File: src/rtl/horn_arbiter_sequencer.sv
`default_nettype none
// ============================================================================
// Module   : horn_arbiter_sequencer
// Brief    : Shares the horn relay between alarm siren, fob panic and
//            lock/unlock chirps with fixed priority and timed patterns.
// Revision : 1.0 - initial release
// ============================================================================
module horn_arbiter_sequencer #(
    parameter int T_CHIRP_ON   = 2,
    parameter int T_CHIRP_GAP  = 2,
    parameter int T_PANIC_HALF = 4,
    parameter int T_PANIC_MAX  = 30,
    parameter int CW           = 5
) (
    input  logic       clk,
    input  logic       rst,
    input  logic       ignition_switch,
    input  logic       alarm_siren,
    input  logic       panic_btn,
    input  logic       lock_req,
    input  logic       unlock_req,
    output logic       horn,
    output logic [1:0] src,
    output logic       busy,
    output logic       panic_active
);

    typedef enum logic [2:0] {
        S_IDLE      = 3'd0,
        S_ALARM     = 3'd1,
        S_PANIC     = 3'd2,
        S_CHIRP_ON  = 3'd3,
        S_CHIRP_GAP = 3'd4
    } state_t;

    localparam logic [CW-1:0] c_on_last    = CW'(T_CHIRP_ON - 1);
    localparam logic [CW-1:0] c_gap_last   = CW'(T_CHIRP_GAP - 1);
    localparam logic [CW-1:0] c_half_last  = CW'(T_PANIC_HALF - 1);
    localparam logic [CW-1:0] c_panic_last = CW'(T_PANIC_MAX - 1);
    localparam logic [CW-1:0] c_timer_max  = '1;
    localparam logic [1:0]    c_src_idle   = 2'd0;
    localparam logic [1:0]    c_src_alarm  = 2'd1;
    localparam logic [1:0]    c_src_panic  = 2'd2;
    localparam logic [1:0]    c_src_chirp  = 2'd3;

    state_t        r_state;
    logic          r_horn;
    logic [1:0]    r_src;
    logic          r_panic_latch;
    logic [1:0]    r_chirp_pending;
    logic [1:0]    r_chirps_left;
    logic [CW-1:0] r_timer;
    logic [CW-1:0] r_half_cnt;

    logic          w_latch_next;
    logic          w_chirp_req;
    logic [1:0]    w_chirp_val;
    logic [CW-1:0] w_timer_inc;

    assign w_latch_next = r_panic_latch ^ panic_btn;
    assign w_chirp_req  = lock_req | unlock_req;
    assign w_chirp_val  = unlock_req ? 2'd2 : 2'd1;
    assign w_timer_inc  = (r_timer == c_timer_max) ? r_timer : r_timer + CW'(1);

    always_ff @(posedge clk or posedge rst) begin
        if (rst) begin
            r_state         <= S_IDLE;
            r_horn          <= 1'b0;
            r_src           <= c_src_idle;
            r_panic_latch   <= 1'b0;
            r_chirp_pending <= 2'd0;
            r_chirps_left   <= 2'd0;
            r_timer         <= '0;
            r_half_cnt      <= '0;
        end else if (alarm_siren) begin
            // Alarm wins from any state and flushes every queued request.
            r_state         <= S_ALARM;
            r_horn          <= 1'b1;
            r_src           <= c_src_alarm;
            r_panic_latch   <= 1'b0;
            r_chirp_pending <= 2'd0;
            r_chirps_left   <= 2'd0;
            r_timer         <= '0;
            r_half_cnt      <= '0;
        end else if (r_state == S_ALARM) begin
            r_state <= S_IDLE;
            r_horn  <= 1'b0;
            r_src   <= c_src_idle;
        end else if (ignition_switch) begin
            r_state         <= S_IDLE;
            r_horn          <= 1'b0;
            r_src           <= c_src_idle;
            r_panic_latch   <= 1'b0;
            r_chirp_pending <= 2'd0;
            r_chirps_left   <= 2'd0;
            r_timer         <= '0;
        end else begin
            r_panic_latch <= w_latch_next;
            if (w_chirp_req && r_state != S_PANIC)
                r_chirp_pending <= w_chirp_val;

            case (r_state)
                S_IDLE: begin
                    if (r_panic_latch) begin
                        r_state    <= S_PANIC;
                        r_horn     <= 1'b1;
                        r_src      <= c_src_panic;
                        r_timer    <= '0;
                        r_half_cnt <= '0;
                    end else if (r_chirp_pending != 2'd0) begin
                        r_state       <= S_CHIRP_ON;
                        r_horn        <= 1'b1;
                        r_src         <= c_src_chirp;
                        r_chirps_left <= r_chirp_pending;
                        r_timer       <= '0;
                        // A request on this very edge becomes the next pending count.
                        if (!w_chirp_req)
                            r_chirp_pending <= 2'd0;
                    end
                end
                S_PANIC: begin
                    if (!w_latch_next || r_timer == c_panic_last) begin
                        r_state       <= S_IDLE;
                        r_horn        <= 1'b0;
                        r_src         <= c_src_idle;
                        r_panic_latch <= 1'b0;
                        r_timer       <= '0;
                    end else begin
                        r_timer <= w_timer_inc;
                        if (r_half_cnt == c_half_last) begin
                            r_half_cnt <= '0;
                            r_horn     <= ~r_horn;
                        end else begin
                            r_half_cnt <= r_half_cnt + CW'(1);
                        end
                    end
                end
                S_CHIRP_ON: begin
                    if (r_timer == c_on_last) begin
                        r_state       <= S_CHIRP_GAP;
                        r_horn        <= 1'b0;
                        r_chirps_left <= r_chirps_left - 2'd1;
                        r_timer       <= '0;
                    end else begin
                        r_timer <= w_timer_inc;
                    end
                end
                S_CHIRP_GAP: begin
                    if (r_timer == c_gap_last) begin
                        r_timer <= '0;
                        if (r_chirps_left != 2'd0) begin
                            r_state <= S_CHIRP_ON;
                            r_horn  <= 1'b1;
                        end else begin
                            r_state <= S_IDLE;
                            r_src   <= c_src_idle;
                        end
                    end else begin
                        r_timer <= w_timer_inc;
                    end
                end
                default: begin
                    r_state <= S_IDLE;
                    r_horn  <= 1'b0;
                    r_src   <= c_src_idle;
                    r_timer <= '0;
                end
            endcase
        end
    end

    assign horn         = r_horn;
    assign src          = r_src;
    assign busy         = (r_state != S_IDLE);
    assign panic_active = (r_state == S_PANIC);

endmodule
`default_nettype wire

File: config.mk
export PLATFORM = ihp-sg13g2
export DESIGN_NAME = horn_arbiter_sequencer
export DESIGN_NICKNAME = d
export VERILOG_FILES = /design/src/rtl/horn_arbiter_sequencer.sv
export SDC_FILE = /design/constraint.sdc
export NUM_CORES = 1
export LEC_CHECK = 0
export BUFFER_PORTS_ARGS = -buffer_cell sg13g2_buf_2
export CORE_MARGIN = 18
export CORE_UTILIZATION = 30
export DETAILED_ROUTE_END_ITERATION = 7
export PLACE_DENSITY = 0.57
export SYNTH_ARGS = -nofsm -noshare
export SYNTH_HDL_FRONTEND = slang
export SYNTH_SLANG_ARGS = --single-unit
File: constraint.sdc
create_clock -name clk -period 2 [get_ports clk]
set_input_delay 0.2 -clock clk [delete_from_list [all_inputs] [get_ports clk]]
set_output_delay 0.2 -clock clk [all_outputs]
set_load 0.01 [all_outputs]
==> out/metrics.csv, run 1 <==
stage;metric;value;unit
status;outcome;finished, final reports clean;
final_layout;P&R area growth vs syn;7.18;%
clock_network;CTS tree;done;
sta;Worst-Margin Slew;0.300;ns
drt;Metal2 WL;2330;um
synth;area leader, netlist;dfrbpq_1;
sta;period utilization;71.6;%
floorplanning;I/O Pins;12;
drt;number of remaining DRC errors;0;
drt;DR vias;1314;
critical_path;worst path bufs/invs;1;
sta;final-report hold violation count;0;
sta;Max Fclk;699;MHz
drt;Via density;6.77;
sta;max-fanout violation count;0;
critical_path;crit-path cells;buf_1 -> nor2_1 -> and4_2 -> nor2_1 -> and3_1 -> xnor2_1 -> a22oi_1;
grt;gr ovfl total;0;
clock_network;H-tree lvl count;2;
drt;Top Metal Used;Metal4;
floorplanning;Initial Util;31.7;%
critical_path;crit path max fanout;7;
critical_path;Slowest-stage cell, CP;and4_2;
grt;GRT Total Usage;4.21;%
floorplanning;Site Rows;23;
clock_network;hold buffers post-CTS;0;
placed_design;placed cell areas;0.00259;sq mm
clock_network;Num CTS Buffers;5;
critical_path;crit-path max cell delay;0.27;ns
synth;synthesized area per cell;14.3;sq um
placed_design;Placement Setup Slack;0.587;ns
floorplanning;die height;127;um
flow_run;Max-cap violations;0;
synth;Synth warnings;1;
drt;DR WL Metal3;2190;um
synth;Post-Syn Area;0.00250;sq mm
clock_network;Longest Clk Path Bufs;2;
drt;Routed Metal4 length;197;um
critical_path;Critical Path Source Type;flop;
critical_path;endpoint class of the critical path;flop;
clock_network;clk root buf;buf_4;
grt;initial antenna violation count;0;
sta;relative slew slack;88.0;%
placed_design;GPL Wtd Cong;0.451;
synth;sequential area share after synthesis;41.1;%
synth;post-synth cell types;31;
clock_network;clk sinks;21;
critical_path;CP dominant cell by count;nor2_1;
critical_path;Critical Path RT;2.06;ns
synth;synth top area cells;dfrbpq_1, a21oi_1, o21ai_1;
synth;Net Count, Synth;182;
final_layout;final instance area;0.00268;sq mm
synth;number of synthesized register bits;21;
sta;unrepaired setup endpoints after global routing;false;
floorplanning;width of the die;127;um
grt;largest net degree at the start of global routing;9;
placed_design;Port Buffers;11;
floorplanning;Core Box Area;0.00789;sq mm
final_layout;most common cell after layout, fill and taps aside;dfrbpq_1;
floorplanning;TAP cells;0;
final_layout;most frequent cells in the layout;dfrbpq_1, a21oi_1, o21ai_1, nand2_1, inv_1;
power_and_ir_drop;peak supply drop;2.21;mV
clock_network;post-CTS setup buffer count;0;
sta;Setup TNS;0;ns
grt;first-pass GRT wire length;7630;um
floorplanning;full die area;0.0162;sq mm
placed_design;dpl hpwl;3670;um
sta;Final WS setup;0.568;ns
clock_network;clock latency on the worst-skew pair;0.19;ns
clock_network;clock-pin slew on the worst setup and hold paths;0.05;ns
drt;ANT nets after route;0;
power_and_ir_drop;Leak;333;nW
synth;Yosys top cell area share;41.1;%
final_layout;final net count;200;
drt;Wirelength per Cell;24.3;um
final_layout;post-layout util;34.0;%
drt;router iterations before antenna repair;4;
drt;Iteration-0 DRC Markers;52;
sta;Slew Viols, Final;0;
grt;vias in the first global route;1320;
final_layout;# fillers;532;
min_path;Hold Path Class;in2reg;
final_layout;number of diodes;0;
critical_path;CP delay by family, top;simple AND/OR/NAND/NOR gates;
critical_path;Worst Path Arrival;1.49;ns
sta;endpoints failing setup;0;
synth;Mapped Cells;175;
clock_network;CTS resizes;0;
critical_path;WS Path Type;reg2reg;
sta;Fin Clk Skew;0.00801;ns
drt;final WL;4720;um
sta;clock period minus worst slack;1.43;ns
final_layout;share of cells above drive strength 1;12.9;%
power_and_ir_drop;Pwr per Cell Area;343;mW/mm^2
==> cells by family (layout without fill, tap and decap cells) <==
group,count (synthesis),after routing,share of synthesized area [%]
muxes,6,6,4.35
and+or+nand+nor,85,85,31.9
DFF,21,21,41.1
xor gates and xnor gates,2,2,1.16
AOI/OAI and AO/OA,45,45,17.3
buffers and inverters,16,35,4.14
==> report_power, final <==
group / switching (mW) / internal (mW)
logic: 0.0742 / 0.0465
registers: 0.0146 / 0.590
clock network: 0.0982 / 0.0967
total: 0.187 / 0.733
==> flip-flops by register name (all words and copies together), names as in the netlist <==
register / count
horn: 1
r_chirp_pending: 2
r_chirps_left: 2
r_half_cnt: 5
r_panic_latch: 1
r_state: 3
r_timer: 5
src: 2
==> Yosys cell counts <==
library cell	instances
dfrbpq_1	21
a21oi_1	19
nand2_1	18
o21ai_1	18
inv_1	13
nand3_1	13
nor2_1	12
nor3_1	7
or2_1	7
mux2_1	6
a21o_1	4
nand2b_1	4
a22oi_1	3
and2_1	3
nand4_1	3
nor4_1	3
and3_1	2
buf_2	2
nor2b_1	2
nor4_2	2
or4_1	2
xnor2_1	2
a221oi_1	1
and4_2	1
buf_4	1
nand2_2	1
nand2b_2	1
nor2_2	1
nor2b_2	1
or2_2	1
or3_1	1
==> path summary, 6_finish.rpt <==
path                                              from                         to  slack, ns  cells after the start
min in group asynchronous                          rst           horn$_DFFE_PP0P_       0.35                      2
max in group asynchronous                          rst     r_timer[2]$_DFFE_PP0P_       1.16                      4
worst max register to register  r_state[1]$_DFFE_PP0P_     r_timer[2]$_DFFE_PP0P_       0.57                      7
worst min-delay path                       alarm_siren  r_half_cnt[0]$_DFFE_PP0P_       0.17                      2
worst min register to register      src[1]$_DFFE_PP0P_         src[1]$_DFFE_PP0P_       0.32                      1
worst max-delay path            r_state[1]$_DFFE_PP0P_     r_timer[2]$_DFFE_PP0P_       0.57                      7
==> per-layer routing <==
metal / track usage [%] / vias up
Metal3: 6.95 / 44
Metal2: 10.3 / 597
Metal1: - / 673
Metal5: 0 / -
Metal4: 0 / 0
==> metrics by stage <==
| stage | hold WS, ns | power (mW) | cells |
|---|---|---|---|
| floorplan | 0.256 | 0.692 | 175 |
| finish | 0.174 | 0.920 | 194 |
| global placement | 0.308 | 0.734 | 186 |
| global route | 0.183 | 0.960 | 194 |
| detailed placement | 0.310 | 0.732 | 186 |
| CTS | 0.174 | 0.927 | 194 |
==> cell type report <==
cell class | count | area, sq um | share of cell area [%]
clock buffers | 5 | 72.6 | 2.71
inverters | 13 | 70.8 | 2.64
repair buffers | 14 | 123 | 4.60
flip-flops and latches | 21 | 1030 | 38.4
clock inverters | 3 | 16.3 | 0.609
multi-input cells | 138 | 1370 | 51.0
Note: power is estimated with default switching activity, not from simulation.
==> run 2, diff against run 1 <==
- PLACE_DENSITY: 0.57 -> 0.58
- clock period: 2 -> 1.3 ns (I/O delays scaled with it)
==> out/metrics.csv, run 2 (synthesis results as in run 1) <==
stage;metric;value;unit
status;outcome;finished, final reports clean;
drt;Iteration-0 DRC Markers;38;
sta;clock period minus worst slack;1.17;ns
drt;number of remaining DRC errors;0;
clock_network;clk sinks;21;
min_path;WHS Path Cells;2;
floorplanning;die height;127;um
drt;ANT nets after route;0;
clock_network;clock latency on the worst-skew pair;0.19;ns
final_layout;largest registers;r_half_cnt (5), r_timer (5), r_state (3);
sta;relative slew slack;90.2;%
floorplanning;TAP cells;0;
drt;DR vias;1340;
drt;Wirelength per Cell;22.9;um
final_layout;P&R area growth vs syn;13.1;%
sta;Max Fclk;852;MHz
final_layout;most frequent cells in the layout;a21oi_1, o21ai_1, nand2_1, buf_1, dfrbpq_1;
critical_path;WS Path Type;reg2reg;
drt;Via density;6.32;
min_path;WHS Endpoint;r_half_cnt[0]$_DFFE_PP0P_;
critical_path;Slowest-stage cell, CP;and4_2;
clock_network;Longest Clk Path Bufs;2;
final_layout;most common cell after layout, fill and taps aside;a21oi_1;
sta;Worst-Margin Slew;0.247;ns
placed_design;dpl hpwl;3730;um
sta;max-fanout violation count;0;
floorplanning;Initial Util;31.7;%
critical_path;crit-path max cell delay;0.26;ns
clock_network;clk root buf;buf_4;
floorplanning;width of the die;127;um
floorplanning;full die area;0.0162;sq mm
critical_path;Worst Path Arrival;1.23;ns
power_and_ir_drop;peak supply drop;3.80;mV
clock_network;Num CTS Buffers;5;
placed_design;GPL Wtd Cong;0.454;
grt;GRT Total Usage;4.42;%
clock_network;clock-pin slew on the worst setup and hold paths;0.05;ns
final_layout;post-layout util;35.9;%
sta;unrepaired setup endpoints after global routing;false;
floorplanning;Core Box Area;0.00789;sq mm
grt;vias in the first global route;1398;
placed_design;Port Buffers;11;
final_layout;final net count;218;
drt;router iterations before antenna repair;4;
sta;Slew Viols, Final;0;
floorplanning;I/O Pins;12;
grt;first-pass GRT wire length;8030;um
sta;Setup TNS;0;ns
critical_path;Critical Path RT;1.36;ns
critical_path;Reg2Reg Setup Slack;0.13;ns
sta;Fin Clk Skew;0.00640;ns
grt;gr ovfl total;0;
critical_path;RR Endpoint;r_timer[2]$_DFFE_PP0P_;
clock_network;H-tree lvl count;2;
sta;final-report hold violation count;0;
drt;final WL;4850;um
critical_path;Critical Path Source Type;flop;
power_and_ir_drop;Pwr per Cell Area;509;mW/mm^2
critical_path;crit path max fanout;7;
sta;endpoints failing setup;0;
critical_path;worst r2r src;r_state[2]$_DFFE_PP0P_;
min_path;beginning of the worst hold path;alarm_siren;
min_path;Hold Path Class;in2reg;
final_layout;number of diodes;0;
flow_run;Max-cap violations;0;
critical_path;Worst Reg-to-Reg Cells;6;
power_and_ir_drop;Leak;323;nW
floorplanning;Site Rows;23;
grt;initial antenna violation count;0;
sta;period utilization;90.3;%
critical_path;endpoint class of the critical path;flop;
critical_path;crit-path cells;nor3_1 -> and4_2 -> nor2_1 -> and3_1 -> xnor2_1 -> a22oi_1;
grt;largest net degree at the start of global routing;9;
clock_network;CTS tree;done;
final_layout;share of cells above drive strength 1;15.1;%
## run 2: area by class of cell
type                            instances  area, sq um
Clock buffer                            5         72.6
Clock inverter                          3         16.3
Fill cell                             526         5060
Inverter                               13         70.8
Multi-Input combinational cell        138         1380
Sequential cell                        21         1040
Timing Repair Buffer                   32          258
## run 2: routing by layer
| layer | vias to the layer above | global-route usage (%) | wire, um |
|---|---|---|---|
| Metal4 | 3 | 0 | 113 |
| Metal2 | 605 | 10.5 | 2510 |
| Metal5 | - | 0 | 46 |
| Metal1 | 706 | - | - |
| Metal3 | 26 | 7.51 | 2180 |
## run 2: power breakdown
part           total [mW]  internal [mW]  switching, mW
Sequential          0.929          0.910         0.0194
Combinational       0.209         0.0866          0.122
Clock               0.302          0.149          0.153
## run 2: per-stage QoR
step	instances	setup WS (ns)	power (mW)	hold slack [ns]	instance area (sq um)
after floorplan	175	0.156	1.06	0.186	2500
after global placement	201	0.0582	1.14	0.310	2700
after detailed placement	201	0.0645	1.14	0.305	2700
after CTS	209	0.0556	1.44	0.106	2790
after global routing	212	0.00128	1.51	0.103	2830
final	212	0.126	1.44	0.108	2830
## run 2: what timing repair did
item | in CTS | in global routing
endpoints found under the hold margin | 0 | 0
resized for setup | 0 | 7
setup endpoints to repair | 0 | 9
hold buffers | 0 | 0
setup buffers | 0 | 3
## run 2: how the worst max path moves through the flow
| stage | startpoint | to | slack, ns | depth (start not counted) |
|---|---|---|---|---|
| global placement | r_timer[2]$_DFFE_PP0P_ | src[1]$_DFFE_PP0P_ | 0.06 | 6 |
| CTS | r_timer[2]$_DFFE_PP0P_ | src[1]$_DFFE_PP0P_ | 0.06 | 6 |
| floorplan | r_timer[1]$_DFFE_PP0P_ | r_chirps_left[0]$_DFFE_PP0P_ | 0.16 | 6 |
| finish | r_state[2]$_DFFE_PP0P_ | r_timer[2]$_DFFE_PP0P_ | 0.13 | 6 |
| detailed placement | r_timer[2]$_DFFE_PP0P_ | src[0]$_DFFE_PP0P_ | 0.06 | 6 |
| global route | r_timer[1]$_DFFE_PP0P_ | horn$_DFFE_PP0P_ | 0.001 | 7 |
## run 2: critical path: cells and delay by family (launching register included)
family	cells	cell delay, ns
compound gates	1	0.09
simple gates	4	0.63
flops	1	0.23
xor+xnor	1	0.10
==> run 3, diff against run 2 <==
- MAX_ROUTING_LAYER: default -> Metal4
==> out/metrics.csv, run 3 (synthesis results as in run 1) <==
stage;metric;value;unit
status;outcome;finished, final reports clean;
drt;router iterations before antenna repair;4;
grt;largest net degree at the start of global routing;9;
sta;max-fanout violation count;0;
floorplanning;width of the die;127;um
clock_network;CTS tree;done;
final_layout;largest registers;r_half_cnt (5), r_timer (5), r_state (3);
clock_network;hold buffers post-CTS;0;
critical_path;endpoint class of the critical path;flop;
sta;Final WS setup;0.125;ns
placed_design;Placement Setup Slack;0.0645;ns
sta;Fin Clk Skew;0.00662;ns
placed_design;GPL Wtd Cong;0.558;
clock_network;clock latency on the worst-skew pair;0.20;ns
floorplanning;Site Rows;23;
clock_network;clk root buf;buf_4;
sta;Slew Viols, Final;0;
critical_path;crit-path cells;nor3_1 -> and4_2 -> nor2_1 -> and3_1 -> xnor2_1 -> a22oi_1;
sta;Worst-Margin Slew;0.248;ns
final_layout;share of cells above drive strength 1;15.1;%
sta;Setup TNS;0;ns
critical_path;worst path bufs/invs;0;
sta;Max Fclk;851;MHz
power_and_ir_drop;Pwr per Cell Area;509;mW/mm^2
critical_path;CP delay by family, top;simple AND/OR/NAND/NOR gates;
grt;first-pass GRT wire length;8040;um
floorplanning;Initial Util;31.7;%
critical_path;Slowest-stage cell, CP;and4_2;
critical_path;Critical Path RT;1.36;ns
placed_design;placed cell areas;0.00270;sq mm
critical_path;Critical Path Source Type;flop;
grt;vias in the first global route;1403;
floorplanning;Core Box Area;0.00789;sq mm
floorplanning;full die area;0.0162;sq mm
clock_network;clk sinks;21;
floorplanning;die height;127;um
floorplanning;I/O Pins;12;
grt;GRT Total Usage;6.15;%
flow_run;Max-cap violations;0;
drt;number of remaining DRC errors;0;
drt;DR vias;1330;
drt;Iteration-0 DRC Markers;29;
critical_path;WS Path Type;reg2reg;
grt;most used routing layer in global routing;Metal2;
final_layout;most common cell after layout, fill and taps aside;a21oi_1;
critical_path;Worst Path Arrival;1.24;ns
sta;final-report hold violation count;0;
critical_path;crit-path max cell delay;0.26;ns
placed_design;Port Buffers;11;
grt;gr ovfl total;0;
critical_path;crit path max fanout;7;
clock_network;clock-pin slew on the worst setup and hold paths;0.05;ns
grt;GRT Metal3 Usage;7.51;%
clock_network;Num CTS Buffers;5;
grt;Metal2 Track Usage GR;10.5;%
sta;relative slew slack;90.1;%
sta;unrepaired setup endpoints after global routing;false;
sta;period utilization;90.4;%
floorplanning;TAP cells;0;
power_and_ir_drop;peak supply drop;3.82;mV
grt;initial antenna violation count;0;
final_layout;final instance area;0.00283;sq mm
drt;Wirelength per Cell;22.8;um
sta;endpoints failing setup;0;
final_layout;most frequent cells in the layout;a21oi_1, o21ai_1, nand2_1, buf_1, dfrbpq_1;
power_and_ir_drop;Leak;323;nW
placed_design;dpl hpwl;3730;um
power_and_ir_drop;Design Power;1.44;mW
clock_network;H-tree lvl count;2;
grt;Metal4 usage;0;%
final_layout;number of diodes;0;
final_layout;P&R area growth vs syn;13.1;%
min_path;Hold Path Class;in2reg;
drt;Via density;6.27;
sta;clock period minus worst slack;1.18;ns
clock_network;Longest Clk Path Bufs;2;
drt;final WL;4830;um
drt;ANT nets after route;0;
final_layout;final net count;218;
==> run 3: report_power, final <==
group | total, mW | switching [mW] | internal (mW)
Clock | 0.302 | 0.153 | 0.149
Combinational | 0.209 | 0.122 | 0.0866
Sequential | 0.930 | 0.0196 | 0.910
Total | 1.44 | 0.295 | 1.15
==> run 3: cell type report <==
type | instances | area (sq um)
sequential | 21 | 1040
multi-input combinational | 138 | 1380
inverter | 13 | 70.8
clock buffer | 5 | 72.6
clock inverter | 3 | 16.3
timing repair buffer | 32 | 258
fill | 526 | 5060
==> run 3: what timing repair did <==
| action | in CTS | in global routing |
|---|---|---|
| endpoints found under the hold margin | 0 | 0 |
| resized for setup | 0 | 7 |
| setup buffers | 0 | 3 |
| setup endpoints to repair | 0 | 9 |
==> run 3: final timing paths <==
path                                                     start                              to  slack (ns)  cells after the start
worst min-delay path                               alarm_siren       r_half_cnt[0]$_DFFE_PP0P_        0.11                      2
worst min register to register  r_chirp_pending[1]$_DFFE_PP0P_  r_chirp_pending[1]$_DFFE_PP0P_        0.31                      2
worst max register to register          r_state[2]$_DFFE_PP0P_          r_timer[2]$_DFFE_PP0P_        0.12                      6
max in group asynchronous                                  rst    r_chirps_left[0]$_DFFE_PP0P_        0.70                      3
min in group asynchronous                                  rst       r_half_cnt[3]$_DFFE_PP0P_        0.28                      2
worst max-delay path                    r_state[2]$_DFFE_PP0P_          r_timer[2]$_DFFE_PP0P_        0.12                      6
==> run 3: metrics by stage <==
step	hold slack (ns)	util, %	cells
floorplan	0.186	-	175
global placement	0.310	34.2	201
detailed placement	0.305	34.2	201
CTS	0.106	35.3	209
global route	0.103	35.9	212
finish	0.107	35.9	212
==> run 3: routing by layer <==
| layer | vias to the layer above | wire length (um) |
|---|---|---|
| Metal1 | 706 | - |
| Metal2 | 605 | 2470 |
| Metal3 | 19 | 2250 |
| Metal4 | 0 | 112 |
| Metal5 | - | 0 |
